$ cat config.mk
export PLATFORM = ihp-sg13g2
export DESIGN_NAME = bus_master_split
export DESIGN_NICKNAME = d
export VERILOG_FILES = /design/src/rtl/bus_pkg.sv /design/src/rtl/bus_master_split.sv
export SDC_FILE = /design/constraint.sdc
export NUM_CORES = 1
export LEC_CHECK = 0
export ABC_AREA = 0
export BUFFER_PORTS_ARGS = -buffer_cell sg13g2_buf_4
export CAP_MARGIN = 20
export CORE_ASPECT_RATIO = 0.7
export CORE_MARGIN = 20
export CORE_UTILIZATION = 50
export CTS_CLUSTER_DIAMETER = 100
export DETAILED_ROUTE_END_ITERATION = 10
export PLACE_DENSITY = 0.77
export SLEW_MARGIN = 25
export SYNTH_ARGS = -nofsm -noshare
export SYNTH_HDL_FRONTEND = slang
export SYNTH_SLANG_ARGS = --single-unit
$ cat constraint.sdc
create_clock -name clk -period 1.2 [get_ports clk]
set_input_delay 0.06 -clock clk [delete_from_list [all_inputs] [get_ports clk]]
set_output_delay 0.06 -clock clk [all_outputs]
set_load 0.01 [all_outputs]
$ cat src/rtl/bus_pkg.sv
// Shared system-bus definitions: response codes, master FSM states and HADDR field layout.
// Used by the bus master, the split-capable slaves and the arbiter.
package bus_pkg;

  typedef enum logic [1:0] {
    RESP_OKAY  = 2'b00,
    RESP_ERROR = 2'b01,
    RESP_RETRY = 2'b10,
    RESP_SPLIT = 2'b11
  } resp_e;

  typedef enum logic [2:0] {
    ST_IDLE,
    ST_REQ,
    ST_ADDR,
    ST_DATA,
    ST_SPLIT_WAIT
  } state_e;

  localparam int HADDR_PHASE_BIT = 15;
  localparam int HADDR_SLV_LSB   = 13;
  localparam int HADDR_WR_BIT    = 12;
  localparam int HADDR_ADDR_LSB  = 0;

  localparam logic [1:0] NO_MASTER = 2'b00;

  function automatic logic [15:0] make_haddr(input logic        phase,
                                             input logic [1:0]  slv,
                                             input logic        wr,
                                             input logic [11:0] addr);
    logic [15:0] a;
    a                           = '0;
    a[HADDR_PHASE_BIT]          = phase;
    a[HADDR_SLV_LSB +: 2]       = slv;
    a[HADDR_WR_BIT]             = wr;
    a[HADDR_ADDR_LSB +: 12]     = addr;
    return a;
  endfunction

endpackage

$ cat src/rtl/bus_master_split.sv
// Single-command bus initiator with arbitration, wait states, RETRY and SPLIT handling.
// Optional DATA-phase watchdog enabled by defining BUS_TIMEOUT_EN.
module bus_master_split
  import bus_pkg::*;
#(
  parameter logic [1:0] MASTER_ID      = 2'b01,
  parameter int         MAX_RETRY      = 4,
  parameter int         TIMEOUT_CYCLES = 64
) (
  input  logic        clk,
  input  logic        rst,
  input  logic        req_valid,
  output logic        req_ready,
  input  logic        req_write,
  input  logic [1:0]  req_slv,
  input  logic [11:0] req_addr,
  input  logic [31:0] req_wdata,
  input  logic        req_lock,
  output logic        rsp_valid,
  output logic        rsp_err,
  output logic [31:0] rsp_rdata,
  output logic        breq,
  input  logic        bgnt,
  output logic [15:0] haddr,
  output logic [31:0] hwdata,
  output logic [1:0]  hmas,
  output logic        mlock,
  input  logic [31:0] hrdata,
  input  logic        hready,
  input  logic [1:0]  hresp,
  input  logic [1:0]  hsplit
);

  localparam int RW = $clog2(MAX_RETRY + 1);

  if (MASTER_ID == NO_MASTER || MAX_RETRY < 1 || TIMEOUT_CYCLES < 1) begin : g_bad_param
    $error("bus_master_split: illegal MASTER_ID, MAX_RETRY or TIMEOUT_CYCLES");
  end

  state_e         state;
  logic           c_write;
  logic [1:0]     c_slv;
  logic [11:0]    c_addr;
  logic [31:0]    c_wdata;
  logic           c_lock;
  logic [RW-1:0]  retry_cnt;
`ifdef BUS_TIMEOUT_EN
  localparam int TW = $clog2(TIMEOUT_CYCLES + 1);
  logic [TW-1:0]  tmo_cnt;
`endif

  // NOTE: every state and output register here uses <= so all updates see pre-edge values.
  always_ff @(posedge clk) begin
    if (rst) begin
      state     <= ST_IDLE;
      req_ready <= 1'b1;
      rsp_valid <= 1'b0;
      rsp_err   <= 1'b0;
      rsp_rdata <= '0;
      breq      <= 1'b0;
      haddr     <= '0;
      hwdata    <= '0;
      hmas      <= NO_MASTER;
      mlock     <= 1'b0;
      c_write   <= 1'b0;
      c_slv     <= '0;
      c_addr    <= '0;
      c_wdata   <= '0;
      c_lock    <= 1'b0;
      retry_cnt <= '0;
`ifdef BUS_TIMEOUT_EN
      tmo_cnt   <= '0;
`endif
    end else begin
      rsp_valid <= 1'b0;
      rsp_err   <= 1'b0;
      unique case (state)
        ST_IDLE: begin
          if (req_valid && req_ready) begin
            c_write   <= req_write;
            c_slv     <= req_slv;
            c_addr    <= req_addr;
            c_wdata   <= req_wdata;
            c_lock    <= req_lock;
            retry_cnt <= '0;
            breq      <= 1'b1;
            req_ready <= 1'b0;
            state     <= ST_REQ;
          end else begin
            // Ready returns one cycle after the response pulse.
            req_ready <= 1'b1;
          end
        end
        ST_REQ: begin
          breq <= 1'b1;
          if (bgnt) begin
            haddr <= make_haddr(1'b0, c_slv, c_write, c_addr);
            hmas  <= MASTER_ID;
            mlock <= c_lock;
            state <= ST_ADDR;
          end
        end
        ST_ADDR: begin
          haddr  <= make_haddr(1'b1, c_slv, c_write, c_addr);
          hwdata <= c_write ? c_wdata : '0;
`ifdef BUS_TIMEOUT_EN
          tmo_cnt <= '0;
`endif
          state  <= ST_DATA;
        end
        ST_DATA: begin
          if (hready) begin
            haddr  <= '0;
            hwdata <= '0;
            hmas   <= NO_MASTER;
            mlock  <= 1'b0;
            unique case (resp_e'(hresp))
              RESP_OKAY: begin
                if (!c_write) rsp_rdata <= hrdata;
                rsp_valid <= 1'b1;
                breq      <= 1'b0;
                state     <= ST_IDLE;
              end
              RESP_ERROR: begin
                rsp_valid <= 1'b1;
                rsp_err   <= 1'b1;
                breq      <= 1'b0;
                state     <= ST_IDLE;
              end
              RESP_RETRY: begin
                if (retry_cnt == RW'(MAX_RETRY - 1)) begin
                  rsp_valid <= 1'b1;
                  rsp_err   <= 1'b1;
                  breq      <= 1'b0;
                  state     <= ST_IDLE;
                end else begin
                  retry_cnt <= retry_cnt + 1'b1;
                  state     <= ST_REQ;
                end
              end
              RESP_SPLIT: begin
                breq  <= 1'b0;
                state <= ST_SPLIT_WAIT;
              end
            endcase
          end
`ifdef BUS_TIMEOUT_EN
          else if (tmo_cnt == TW'(TIMEOUT_CYCLES - 1)) begin
            haddr     <= '0;
            hwdata    <= '0;
            hmas      <= NO_MASTER;
            mlock     <= 1'b0;
            breq      <= 1'b0;
            rsp_valid <= 1'b1;
            rsp_err   <= 1'b1;
            state     <= ST_IDLE;
          end else begin
            tmo_cnt <= tmo_cnt + 1'b1;
          end
`endif
        end
        ST_SPLIT_WAIT: begin
          // Only a release naming this master resumes; the command is reissued unchanged.
          if (hsplit == MASTER_ID) begin
            breq  <= 1'b1;
            state <= ST_REQ;
          end
        end
        default: state <= ST_IDLE;
      endcase
    end
  end

endmodule

==> metrics.txt, run 1 <==
reg2reg path depth=4; final WL=roughly 28000 µm; Max stage delay on crit path=around 0.4 ns; Metal4 wire length=about 810 µm; most numerous cell in the Yosys netlist=dfrbpq_1; Reg clk slew, reported paths=approximately 0.03 ns; height of the die=between 150 and 200 µm; drt initial violations=275; Clock H-tree levels=5; nature of the critical path endpoint=register; 1st-pass router iterations=4; tapcells inserted=0; fmax=0.867 GHz; max-fanout violation count=1; vias in the first global route=between 6000 and 7000; Worst EP arrival=~1.4 ns; Layout Nets=about 1200; WP data required=~1.5 ns; synth unique cells=34; reg2reg start=state[0]$_SDFFE_PP0P_; fin util=79.8%; Synth top area share=between 50% and 60%; Pwr Total=about 13 mW; worst vdd ir=between 10000 and 15000 µV; largest area contributor in the synthesized netlist=dfrbpq_1; Routed Antenna Nets=0; crit path to=rsp_err$_SDFF_PP0_; status=finished with violations; Rel. slew slack=between 80 and 90%; CTS Sinks=140; WL per Instance=approximately 25 µm; most frequent cells after synthesis=140 x dfrbpq_1, 138 x nand2_1, 92 x a21oi_1; MaxCap Viol Count=0; Port Buf Inserts=~170; yosys warns=1; Final min period=between 1 and 1.5 ns; hpwl dp=20700 µm; Post-synth top flop=dfrbpq_1; crit path max fanout=8; Reg2Reg Capture Point=rsp_err$_SDFF_PP0_; Vias per Instance=around 5.3; initial antenna violation count=0; Hold Vio Cnt, Final=0; Ant. Diodes=0; share of post-route cells with drive strength above 1=27.3%; R2R Setup Slk=0.05 ns; Worst Hold Class=in2reg; Area contributors post-synth=dfrbpq_1 58%, nand2_1 8.5%, a21oi_1 7.1%; first-pass GRT wire length=~44000 µm; Layout Cells excl Fill=1135; Critical Path Source=state[0]$_SDFFE_PP0P_; post-route clock period utilization=between 90% and 100%; Setup Crit Path Kind=reg2reg; CP Launch Type=register; Final Cell Area=0.0182 mm²; final setup vio count=0; total track usage=9.93%; register area share after synthesis=58.3%; worst skew pair latency=0.36 ns; PD cells=725 mW/mm²; worst slew pin tran=around 0.26 ns; CTS Buffer Depth=3; Yosys reg bits=140; die width=between 200 and 250 µm; Rows=33; Pins Over Slew Limit=0; wl on Metal2=around 16000 µm; core region area=around 0.023 mm²; syn_area_per_cell=18.4 µm²; via count=about 6000; slowest CP cell=dlygate4sd3_1; Post-Place Cells=976; placer congestion estimate=0.555; Fin Setup TNS=0 ns; # DRC=0; failing checks=max-fanout violations; Pleak=~460 nW; placed cell areas=0.0151 mm²; num ports=176; total grt overflow=0; root buffer cell=buf_8; Synth Cell Area=between 0.01 and 0.015 mm²; Layout area overhead=54.7%; wire length on Metal3=12000 µm; post-synthesis instance total=639; cts bufs inserted=49; largest net degree at the start of global routing=17; die area=0.0376 mm²; chain of cells forming the critical path=nor2b_2, nand2_1, nor3_1, dlygate4sd3_1; clk_skew=~0.0051 ns; CTS tree=built; Initial Util=around 52%
[cells in the final DEF (no fill, tap or decap), types with 18 or more instances in the layout]
cell	count
nand2_1	138
nor2_1	34
buf_1	65
dlygate4sd3_1	87
a22oi_1	34
o21ai_1	24
dfrbpq_1	137
nand4_1	19
nand2_2	32
buf_2	18
tiehi	140
buf_8	39
a21oi_1	92
buf_4	181
inv_1	22
[worst min path at each step]
stage               slack (ns)  startpoint  depth (start not counted)                          to
floorplan                 0.16  hrdata[16]                          2  rsp_rdata[16]$_SDFFE_PP0P_
global placement          0.23   hrdata[0]                          3   rsp_rdata[0]$_SDFFE_PP0P_
detailed placement        0.23   hrdata[7]                          3   rsp_rdata[7]$_SDFFE_PP0P_
CTS                      0.004         rst                          3    c_wdata[12]$_SDFFE_PP0P_
global route              0.02         rst                          3    c_wdata[17]$_SDFFE_PP0P_
finish                    0.02         rst                          3    c_wdata[12]$_SDFFE_PP0P_
[cells by family after synthesis]
family,synth area share [%]
AND/OR/NAND/NOR,18.3
AO/OA/AOI/OAI,14.3
flip-flops,58.3
buffers and inverters,8.84
other,0.123
multiplexers,0.154
[worst max-delay path, delay by kind of cell (launching register included)]
family | cells | cell delay (ns)
simple gates | 3 | 0.41
buf+inv | 1 | 0.39
flops | 1 | 0.24
[registers in the layout, summed over array words and instances, names as in the netlist, 2 cells and up]
signal / cells
c_wdata: 32
hwdata: 32
rsp_rdata: 32
haddr: 16
c_addr: 12
retry_cnt: 3
state: 3
c_slv: 2
[through the flow]
stage          hold WS [ns]  setup WS [ns]
2_1_floorplan         0.159          0.207
3_3_place_gp          0.226         0.0577
3_5_place_dp          0.227        -0.0425
4_1_cts             0.00406         0.0101
5_1_grt              0.0206        -0.0286
6_report             0.0206         0.0472
[repair_timing]
action	in CTS	in global routing
setup buffers	1	10
hold buffers	87	0
hold endpoints to repair	87	0
pin swaps	1	5
gates resized for setup	4	11
endpoints found under the setup margin	20	73
[area by class of cell]
cell class	instances	area (µm²)
sequential	140	6860
timing repair buffer	357	4820
fill	864	4610
multi-input combinational	425	3860
clock buffer	49	1500
tie	141	1020
clock inverter	12	65.3
inverter	11	61.7
[power by group]
| part | internal (mW) | switching, mW | total (mW) |
|---|---|---|---|
| registers | 6.53 | 0.0679 | 6.59 |
| logic | 0.496 | 0.455 | 0.951 |
| clock network | 3.98 | 1.67 | 5.65 |
[metal layers]
metal / up-vias / part of all wire [%] / track usage [%]
Metal1: 3115 / - / -
Metal2: 2761 / 55 / 25.7
Metal3: 152 / 42 / 15.2
Metal4: 4 / 2.8 / 0.165
Metal5: - / 0.021 / 0
No activity file was read; power rests on OpenSTA's default activity.
==> run 2, diff against run 1 <==
clock period = 1.5 ns   (was 1.2 ns; I/O delays follow)
==> run 2 against run 1 <==
Compared with the run above:
- the run still ends with max-fanout violations unresolved
- core utilization fell by 1.1 points
- critical path depth rose by 3
- global-route usage barely moved
- clock skew rose by 0.0033 ns
- final area fell by 1.4%
- sequential power fell by 20%
- die area did not move
- final cell count fell by 1.1%
- critical endpoint is now c_wdata[31]$_SDFFE_PP0P_
- largest power group unchanged
==> metrics.txt, run 2 (same netlist as run 1, synthesis figures left out) <==
Layout Nets=1201 (was 1214); routing usage on Metal4=0.154% (was 0.165%); 1st-pass router iterations=6 (was 4); core region area=0.0228 mm² (unchanged); die width=223 µm (unchanged); Initial Util=51.6% (unchanged); Port Buf Inserts=174 (unchanged); initial antenna violation count=0 (unchanged); Routed Antenna Nets=0 (unchanged); Pins Over Slew Limit=0 (unchanged); Layout area overhead=52.6% (was 54.7%); CTS Sinks=140 (unchanged); Clock H-tree levels=5 (unchanged); hpwl dp=20600 µm (was 20700 µm); crit path max fanout=8 (unchanged); largest net degree at the start of global routing=17 (unchanged); cts bufs inserted=49 (unchanged); grt Metal2 use=25.7% (about the same); Hold Vio Cnt, Final=0 (unchanged); worst slew pin tran=0.459 ns (was 0.262 ns); fmax=0.713 GHz (was 0.867 GHz); Worst Hold Class=in2reg (unchanged); worst skew pair latency=0.37 ns (was 0.36 ns); CTS tree=built (unchanged); Filler cells=883 (was 864); Layout Cells excl Fill=1122 (was 1135); CTS Buffer Depth=3 (unchanged); wl on Metal2=15100 µm (was 15600 µm); vias in the first global route=6243 (was 6286); Fin Setup TNS=0 ns (unchanged); RSZ-0062 raised after global routing=no; CP Launch Type=register (unchanged); final WL=27800 µm (was 28400 µm); wire length on Metal3=11800 µm (was 12000 µm); Sw Share=16.6% (about the same); root buffer cell=buf_8 (unchanged); drt initial violations=380 (was 275); nature of the critical path endpoint=register (unchanged); final setup vio count=0 (unchanged); clock share of power=43.0% (was 42.8%); Setup Crit Path Kind=reg2reg (unchanged); fin util=78.7% (was 79.8%); PD cells=586 mW/mm² (was 725 mW/mm²); Reg clk slew, reported paths=0.03 ns (about the same); Metal4 wire length=916 µm (was 808 µm); Pint=8.77 mW (was 11.0 mW); Worst EP arrival=1.64 ns (was 1.40 ns); Post-Place Cells=970 (was 976); commonest non-fill, non-tap cells in the layout=174 x buf_4, 140 x dfrbpq_1, 140 x tiehi, 138 x nand2_1, 92 x a21oi_1 (was 181 x buf_4, 140 x tiehi, 138 x nand2_1, 137 x dfrbpq_1, 92 x a21oi_1); WL per Instance=24.8 µm (was 25.0 µm); placer congestion estimate=0.552 (was 0.555); max-fanout violation count=1 (unchanged); failing checks=max-fanout violations (unchanged); switching power=1.75 mW (was 2.19 mW); die area=0.0376 mm² (unchanged); post-route clock period utilization=93.5% (was 96.1%); GRT busiest layer=Metal2 (unchanged); first-pass GRT wire length=43300 µm (was 43600 µm); WP data required=1.73 ns (was 1.45 ns); worst vdd ir=9680 µV (was 14300 µV); Pleak=475 nW (was 464 nW); Comb pwr share=6.9% (was 7.2%); via count=5996 (was 6032); total track usage=9.89% (was 9.93%); Final Cell Area=0.0179 mm² (was 0.0182 mm²); Ant. Diodes=0 (unchanged); Vias per Instance=5.34 (was 5.31); placed cell areas=0.0149 mm² (was 0.0151 mm²); total grt overflow=0 (unchanged); Metal3 Resource Use GR=15.0% (was 15.2%); Rel. slew slack=81.7% (was 89.5%); Rows=33 (unchanged); MaxCap Viol Count=0 (unchanged); tapcells inserted=0 (unchanged); height of the die=168 µm (unchanged); Final min period=1.40 ns (was 1.15 ns); num ports=176 (unchanged); share of post-route cells with drive strength above 1=25.4% (was 27.3%); Reg power frac=50.1% (was 50.0%); status=finished with violations (unchanged); clk_skew=0.00845 ns (was 0.00515 ns); Pwr Total=10.5 mW (was 13.2 mW); # DRC=0 (unchanged); top flop regs=c_wdata: 32 flops, hwdata: 32 flops, rsp_rdata: 32 flops (unchanged); most common cell after layout, fill and taps aside=buf_4 (unchanged)
run 2: critical path, stage by stage (launching register included):
cell and delay [ns]:
dfrbpq_1 0.23, buf_1 0.14, buf_1 0.14, nor4_2 0.21, buf_2 0.18, buf_1 0.19, nand2_1 0.10, a21oi_1 0.08
run 2: repair_timing:
item	4_1_cts	5_1_grt
hold buffers	87	0
hold endpoints to repair	87	0
setup endpoints to repair	0	17
setup buffers	0	4
resized for setup	0	3
run 2: area by class of cell:
type                    count  area [µm²]  area share [%]
clock buffers              49        1500            8.38
clock inverters            12        65.3           0.364
inverters                  11        61.7           0.344
multi-input cells         425        3850            21.5
flip-flops and latches    140        6860            38.2
tie cells                 141        1020            5.70
repair buffers            344        4580            25.5
run 2: per-stage QoR:
stage / setup slack [ns] / hold slack [ns]
5_1_grt: 0.00491 / 0.0741
6_report: 0.0979 / 0.0879
3_3_place_gp: 0.209 / 0.241
2_1_floorplan: 0.507 / 0.174
4_1_cts: 0.00894 / 0.0582
3_5_place_dp: 0.0878 / 0.243
run 2: power groups by stage:
stage,registers [mW],logic (mW),clock network [mW]
CTS,5.27,0.709,4.56
global placement,5.31,0.539,0
finish,5.27,0.728,4.52
detailed placement,5.31,0.557,0
global route,5.28,0.794,4.75
floorplan,5.30,0.374,0
run 2: per-layer routing:
| metal | up-vias | part of all wire, % |
|---|---|---|
| Metal5 | - | 0 |
| Metal4 | 0 | 3.3 |
| Metal2 | 2736 | 54 |
| Metal3 | 169 | 42 |
| Metal1 | 3091 | - |
run 2: worst paths after layout:
check / startpoint / slack (ns) / cells past startpoint / end
min reg2reg: retry_cnt[2]$_SDFFE_PP0P_ / 0.28 / 2 / retry_cnt[2]$_SDFFE_PP0P_
max reg2reg: state[1]$_SDFFE_PP0P_ / 0.1 / 7 / c_wdata[31]$_SDFFE_PP0P_
max: state[1]$_SDFFE_PP0P_ / 0.1 / 7 / c_wdata[31]$_SDFFE_PP0P_
min: hsplit[1] / 0.09 / 5 / state[0]$_SDFFE_PP0P_
